[src/rtl/multi_cycle_ctrl.sv]
// rtl/multi_cycle_ctrl.sv - multi-cycle MIPS-subset control unit (FETCH/DCD/EXE/MEM/WB)
module multi_cycle_ctrl (
  input  logic       clk,
  input  logic       reset,
  input  logic [5:0] opcode_in,
  input  logic [5:0] funct_in,
  input  logic       zero_in,
  input  logic       mem_ready,
  output logic       PCWr,
  output logic       IRWr,
  output logic       RegWrite,
  output logic       MemRead,
  output logic       MemWrite,
  output logic [1:0] RegDst,
  output logic [1:0] MemtoReg,
  output logic       ALUSrc,
  output logic [1:0] Extop,
  output logic [2:0] ALUctr,
  output logic [1:0] NPCop,
  output logic [2:0] state_out,
  output logic       instr_done,
  output logic       illegal
);

  localparam logic [2:0] S_FETCH = 3'b000;
  localparam logic [2:0] S_DCD   = 3'b001;
  localparam logic [2:0] S_EXE   = 3'b010;
  localparam logic [2:0] S_MEM   = 3'b011;
  localparam logic [2:0] S_WB    = 3'b100;

  localparam logic [5:0] OP_RTYPE = 6'b000000;
  localparam logic [5:0] OP_J     = 6'b000010;
  localparam logic [5:0] OP_JAL   = 6'b000011;
  localparam logic [5:0] OP_BEQ   = 6'b000100;
  localparam logic [5:0] OP_ADDI  = 6'b001000;
  localparam logic [5:0] OP_ADDIU = 6'b001001;
  localparam logic [5:0] OP_ORI   = 6'b001101;
  localparam logic [5:0] OP_LUI   = 6'b001111;
  localparam logic [5:0] OP_LW    = 6'b100011;
  localparam logic [5:0] OP_SW    = 6'b101011;

  localparam logic [5:0] FN_JR    = 6'b001000;
  localparam logic [5:0] FN_ADDU  = 6'b100001;
  localparam logic [5:0] FN_SUBU  = 6'b100011;
  localparam logic [5:0] FN_SLT   = 6'b101010;

  logic [2:0] state_q, state_d;
  // Set for the one cycle after a reset edge so that cycle is fully quiet.
  logic       rst_q;

  logic is_rtype, is_addu, is_subu, is_slt, is_jr;
  logic is_j, is_jal, is_beq, is_addi, is_addiu, is_ori, is_lui, is_lw, is_sw;
  logic is_alu, is_legal;

  assign is_rtype = (opcode_in == OP_RTYPE);
  assign is_addu  = is_rtype && (funct_in == FN_ADDU);
  assign is_subu  = is_rtype && (funct_in == FN_SUBU);
  assign is_slt   = is_rtype && (funct_in == FN_SLT);
  assign is_jr    = is_rtype && (funct_in == FN_JR);
  assign is_j     = (opcode_in == OP_J);
  assign is_jal   = (opcode_in == OP_JAL);
  assign is_beq   = (opcode_in == OP_BEQ);
  assign is_addi  = (opcode_in == OP_ADDI);
  assign is_addiu = (opcode_in == OP_ADDIU);
  assign is_ori   = (opcode_in == OP_ORI);
  assign is_lui   = (opcode_in == OP_LUI);
  assign is_lw    = (opcode_in == OP_LW);
  assign is_sw    = (opcode_in == OP_SW);

  assign is_alu   = is_addu | is_subu | is_slt | is_ori | is_lui | is_addi | is_addiu;
  assign is_legal = is_alu | is_lw | is_sw | is_beq | is_j | is_jal | is_jr;

  assign state_out = state_q;

  // State register; reset parks the FSM in FETCH and arms the quiet cycle.
  always_ff @(posedge clk) begin
    if (reset) begin
      state_q <= S_FETCH;
      rst_q   <= 1'b1;
    end else begin
      state_q <= state_d;
      rst_q   <= 1'b0;
    end
  end

  // Datapath steering decoded purely from the instruction, independent of state.
  always_comb begin
    RegDst   = 2'b00;
    MemtoReg = 2'b00;
    ALUSrc   = 1'b0;
    Extop    = 2'b00;
    ALUctr   = 3'b001;
    if (is_rtype) RegDst = 2'b01;
    if (is_jal) begin
      RegDst   = 2'b10;
      MemtoReg = 2'b10;
    end
    if (is_lw) MemtoReg = 2'b01;
    if (is_ori | is_lui | is_lw | is_sw | is_addi | is_addiu) ALUSrc = 1'b1;
    if (is_lui) Extop = 2'b01;
    if (is_lw | is_sw | is_addi | is_addiu | is_beq) Extop = 2'b10;
    if (is_subu | is_beq) ALUctr = 3'b010;
    if (is_slt) ALUctr = 3'b011;
    if (is_ori) ALUctr = 3'b100;
  end

  // Next-state and strobe generation; strobes are silenced in the post-reset cycle.
  always_comb begin
    state_d    = state_q;
    PCWr       = 1'b0;
    IRWr       = 1'b0;
    RegWrite   = 1'b0;
    MemRead    = 1'b0;
    MemWrite   = 1'b0;
    NPCop      = 2'b00;
    instr_done = 1'b0;
    illegal    = 1'b0;
    case (state_q)
      S_FETCH: begin
        MemRead = 1'b1;
        if (mem_ready) begin
          IRWr    = 1'b1;
          PCWr    = 1'b1;
          state_d = S_DCD;
        end
      end
      S_DCD: begin
        state_d = S_FETCH;
        if (is_j) begin
          PCWr       = 1'b1;
          NPCop      = 2'b10;
          instr_done = 1'b1;
        end else if (is_jal) begin
          PCWr       = 1'b1;
          NPCop      = 2'b10;
          RegWrite   = 1'b1;
          instr_done = 1'b1;
        end else if (is_jr) begin
          PCWr       = 1'b1;
          NPCop      = 2'b11;
          instr_done = 1'b1;
        end else if (!is_legal) begin
          illegal    = 1'b1;
          instr_done = 1'b1;
        end else begin
          state_d = S_EXE;
        end
      end
      S_EXE: begin
        if (is_beq) begin
          PCWr       = zero_in;
          NPCop      = 2'b01;
          instr_done = 1'b1;
          state_d    = S_FETCH;
        end else if (is_lw | is_sw) begin
          state_d = S_MEM;
        end else begin
          state_d = S_WB;
        end
      end
      S_MEM: begin
        MemRead  = is_lw;
        MemWrite = is_sw;
        if (mem_ready) begin
          if (is_sw) begin
            instr_done = 1'b1;
            state_d    = S_FETCH;
          end else begin
            state_d = S_WB;
          end
        end
      end
      S_WB: begin
        RegWrite   = 1'b1;
        instr_done = 1'b1;
        state_d    = S_FETCH;
      end
      default: state_d = S_FETCH;
    endcase
    if (rst_q) begin
      state_d    = S_FETCH;
      PCWr       = 1'b0;
      IRWr       = 1'b0;
      RegWrite   = 1'b0;
      MemRead    = 1'b0;
      MemWrite   = 1'b0;
      NPCop      = 2'b00;
      instr_done = 1'b0;
      illegal    = 1'b0;
    end
  end

endmodule

[config.mk]
export PLATFORM = ihp-sg13g2
export DESIGN_NAME = multi_cycle_ctrl
export DESIGN_NICKNAME = d
export VERILOG_FILES = /design/src/rtl/multi_cycle_ctrl.sv
export SDC_FILE = /design/constraint.sdc
export NUM_CORES = 1
export LEC_CHECK = 0
export ABC_AREA = 1
export BUFFER_PORTS_ARGS = -buffer_cell sg13g2_buf_1
export CORE_AREA = 20 20 83 86
export CTS_BUF_LIST = sg13g2_buf_2 sg13g2_buf_4 sg13g2_buf_8
export CTS_CLUSTER_DIAMETER = 150
export DETAILED_ROUTE_END_ITERATION = 16
export DIE_AREA = 0 0 103 106
export MAX_ROUTING_LAYER = Metal4
export SYNTH_ARGS = -nofsm -noshare
export SYNTH_HDL_FRONTEND = slang
export SYNTH_SLANG_ARGS = --single-unit
[constraint.sdc]
create_clock -name clk -period 1.2 [get_ports clk]
set_clock_uncertainty 0.1 [all_clocks]
set_input_delay 0.06 -clock clk [delete_from_list [all_inputs] [get_ports clk]]
set_output_delay 0.06 -clock clk [all_outputs]
set_load 0.005 [all_outputs]
[After elaboration in Yosys (flattened, before gate mapping)]
Cells that the tools add are included.
Word-level totals
  register bits after elaboration: 4
  latch bits: 0
  RAM bits: 0
  bits in read-only memories: 0
  bits of input ports: 16
  output and inout port bits: 22
  word-level logic and storage cells: 109
  memories: 0
Cells by class
  add/sub/neg operators: 0
  $mul: 0
  divide/modulo/power cells: 0
  order comparisons: 0
  eq/ne operators: 19
  shift operators: 0
  mux-type cells: 58
  bitwise gates (word level): 22
  reduce and logical (&&, ||, !) cells: 8
Operator list (number)
  1-bit 2-to-1 mux: 32
  6-bit by 4-bit == test with 1-bit output, second input constant: 5
  6-bit == test, second input constant: 5
  2-bit 2-to-1 mux: 13
  1-bit OR: 22
  3-bit 2-to-1 mux: 7
  6-bit by 2-bit == test with 1-bit output, second input constant: 2
  3-bit case mux with 4 select lines: 1
  3-bit by 2-bit == test with 1-bit output, second input constant: 2
  6-bit by 3-bit == test with 1-bit output, second input constant: 1
  6-bit logical NOT: 1
  1-bit logical AND: 4
  2-bit inequality test, second input constant: 2
  1-bit case mux with 2 select lines: 2
  1-bit case mux with 4 select lines: 1
  2-bit case mux with 2 select lines: 1
  3-bit by 1-bit == test with 1-bit output, second input constant: 1
  3-bit == test, second input constant: 1
  3-bit logical NOT: 1
  1-bit case mux with 3 select lines: 1
  2-bit AND reduction: 1
  2-bit OR reduction: 1

[Logic depth before layout (Yosys ltp)]
  word-level depth: 20
  mapped depth: 9
  gate-level depth less buffers: 9

[Worst setup path after synthesis]
Ideal clock, no wire load.
  path type: register to register
  start: register state_q[2] (netlist: state_out[2])
  end: register state_q[0] (netlist: state_out[0])
  setup time: 0.125 ns
  arrival time: 0.668 ns
  slack: 0.307 ns
  stages on the path, launching flop included: 7
  cell sequence: dfrbpq_1 > nor3_1 > inv_1 > a21oi_1 > inv_1 > o21ai_1 > a21oi_1
On the way
  cells in the longest elaborated chain, start to end: 3
RTL lines
  start: declaration: line 47  | logic [2:0] state_q, state_d;
  start signal: assignment: line 81  | state_q <= state_d;
  3-bit by 2-bit == test with 1-bit output or 3-bit logical NOT (tied branches): line 118  | case (state_q)
  2-bit inequality test (no line)
  2-bit AND reduction (no line)
Several ways; a longest one is shown, not always the timed one.
A chain may end at the register's enable or synchronous reset.

[Worst setup path in the final report]
  start: register state_q[0] (netlist: state_out[0])
  end: output port instr_done
On the way
  cells in the longest elaborated chain, start to end: 3
RTL lines
  3-bit == test (tied with other cells): line 118
  1-bit case mux with 4 select lines (*): line 118
  1-bit 2-to-1 mux (*): line 180  | if (rst_q) begin
  end: declaration: line 21  | output logic instr_done,
Mark *: on every way between the ends. The rest lies on a longest branch, timed or not.

==> flow_summary.json <==
{
  "power_density_mw_per_mm2": 246.5,
  "die-area_mm2": 0.01092,
  "grt_max_degree": 7,
  "internal_power_uw": 262.8,
  "grt_first_pass_wirelength_mm": 4.924,
  "synthTopCellsByArea": "dfrbpq_1 (19%), nor2_1 (11%), inv_1 (10%)",
  "grt_util_all_layers_pct": 5.712,
  "setup_viol": 0,
  "gr-total-overflow": 0,
  "wl_metal3_mm": 1.354,
  "finalHoldViolCount": 0,
  "yosysWarnings": 1,
  "worst_setup_path_start_kind": "flip-flop",
  "syn_inst": 106,
  "cp_slowest_cell": "dfrbpq_2",
  "drv_fanout": 0,
  "antenna_found_initial": 0,
  "die_h_um": 106,
  "critPathTopFamily": "simple AND/OR/NAND/NOR gates",
  "hpwl_mm": 2.747,
  "drive_gt1_share_pct": 14.86,
  "dieWidth_um": 103,
  "ys_seq_area_share_pct": 18.78,
  "critPathMaxFanout": 4,
  "route.layer.metal2.wl_mm": 1.724,
  "clockRootBuffer": "buf_2",
  "ios": 38,
  "cp-end-kind": "output port",
  "avgSynthCellArea_um2": 9.842,
  "peakVddDrop_v": 0.002413,
  "slew-limit-headroom_pct": 91.07,
  "grt_pass1_vias": 824,
  "dp_cells": 142,
  "pwr-share-clk_pct": 23.6,
  "first_iter_violations": 23,
  "max_clock_freq_ghz": 0.8973,
  "fill_cells": 290,
  "critPathMaxStageDelay_ns": 0.20,
  "seq_area_um2": 199.6,
  "antenna_left": 0,
  "cts_sinks": 4,
  "drv_slew": 0,
  "multiInputGateArea_um2": 702.2,
  "yosys.cell_types.count": 22,
  "switchingPower_uw": 78.21,
  "cts_buffer_depth": 2,
  "pwr-share-comb_pct": 21.6,
  "place.port_buffers": 37,
  "leakage_uw": 0.1474,
  "run_status": "finished clean",
  "path_buf_inv": 3,
  "synth.largest_area_cell": "dfrbpq_1",
  "tns_ns": 0,
  "vias": 763,
  "cts_made_buffers": 3,
  "path_class": "reg -> out",
  "tightest_slew_ns": 0.2240,
  "layout_setup_ws_ns": 0.08557,
  "required_ns": 1.04,
  "p_seq_share_pct": 54.7,
  "yosysTopAreaCellShare_pct": 18.78,
  "viasPerCell": 5.155,
  "fp-row-count": 16,
  "max_cap_violations": 0,
  "cp_cell_sequence": "inv_1, nor3_2, inv_2, nor2_2, nor2b_2, nand2_1, nand4_1, buf_1",
  "place_ws_ns": 0.1093,
  "clk_pin_slew_ns": 0.03,
  "arrival_ns": 0.95,
  "firstDrtPassIters": 4,
  "swShare_pct": 22.92,
  "drc": 0,
  "start_util_pct": 27.64,
  "worst_hold_path_type": "in -> reg",
  "taps": 0,
  "p_total_uw": 341.2,
  "globalplace.congestion": 0.6481,
  "syn_area_mm2": 0.001043,
  "coreArea_mm2": 0.003774,
  "wl_per_cell_um": 20.90,
  "clock_latency_ns": 0.13,
  "syn_to_final_growth_pct": 32.70,
  "diodes": 0,
  "nets": 166,
  "final_common_cell": "buf_1",
  "htreeDepth": 1,
  "postLayoutCoreUtil_pct": 36.68,
  "routed-wl-metal4_um": 14,
  "period_share_pct": 92.87,
  "synth_seq_cells": 4,
  "fin_crit_ns": 1.114,
  "cts_tree": "built",
  "layout_common_cells": "buf_1 (39), inv_1 (18), nand2_1 (15), nor2_1 (15)",
  "final_cell_count_no_fill": 148,
  "wl_mm": 3.093
}
[power by group through the flow]
stage	Sequential, µW	Combinational [µW]	Clock [µW]
floorplan	186	36.9	0
global placement	187	69.3	0
detailed placement	187	71.5	0
CTS	186	74.2	82.8
global route	187	84.5	88.6
finish	187	73.9	80.6
[cell families (layout without fill, tap and decap cells)]
kind of cell | after synthesis | in the layout | share of synthesized area (%)
buf+inv | 26 | 65 | 14.61
simple gates | 68 | 68 | 59.65
flops | 4 | 4 | 18.78
compound gates | 7 | 7 | 6.257
other cells | 1 | 4 | 0.6957
[synth_stat cells, drive strengths merged]
cell	instances
nand2	18
a22oi	1
nand3	7
nor2	17
inv	22
a21oi	3
and3	1
nor3	12
dfrbpq	4
nand4	3
nor4	1
o21ai	3
nor2b	6
tiehi	1
nand2b	1
nand3b	2
buf	4
[worst register-to-register path, delay by kind of cell, from the launching register on]
kind / cells / stage delay, ns
AOI/OAI and AO/OA: 3 / 0.24
buffers and inverters: 2 / 0.14
DFF: 1 / 0.23
and+or+nand+nor: 1 / 0.23
[registers in the layout, indices dropped and copies added, names as in the netlist]
name and count:
state_out 3, rst_q 1
[layout make-up]
| cell class | instances | area share (%) |
|---|---|---|
| clock buffers | 3 | 1.966 |
| tie cells | 4 | 2.097 |
| repair buffers | 40 | 21.63 |
| inverters | 22 | 9.174 |
| multi-input cells | 75 | 50.72 |
| flip-flops and latches | 4 | 14.42 |
[per-stage QoR]
stage	hold slack (ns)	instance area, µm²
3_5_place_dp	0.07081	1305
2_1_floorplan	-0.007770	1065
5_1_grt	0.1050	1384
4_1_cts	0.06942	1352
6_report	0.07062	1384
3_3_place_gp	0.06055	1305
[worst paths after layout]
kind	start	to	slack (ns)	cells after the start
worst max-delay path	state_out[0]	instr_done	0.09	8
worst min-delay path	mem_ready	state_out[2]	0.07	3
worst max register to register	state_out[2]	state_out[0]	0.15	6
worst min register to register	state_out[0]	state_out[2]	0.31	3
[layer usage]
| layer | up-vias | part of all wire (%) | global-route usage, % |
|---|---|---|---|
| Metal4 | 0 | 0.45 | 0 |
| Metal5 | - | 0 | - |
| Metal3 | 4 | 44 | 6.024 |
| Metal1 | 416 | - | - |
| Metal2 | 343 | 56 | 10.99 |
[repair_timing]
action                                  4_1_cts  5_1_grt
endpoints found under the setup margin        1        3
setup buffers                                 0        2
resized for setup                             1        6
hold endpoints to repair                      1        0
pin swaps                                     0        1
hold buffers                                  1        0
No activity file was read; power rests on OpenSTA's default activity.
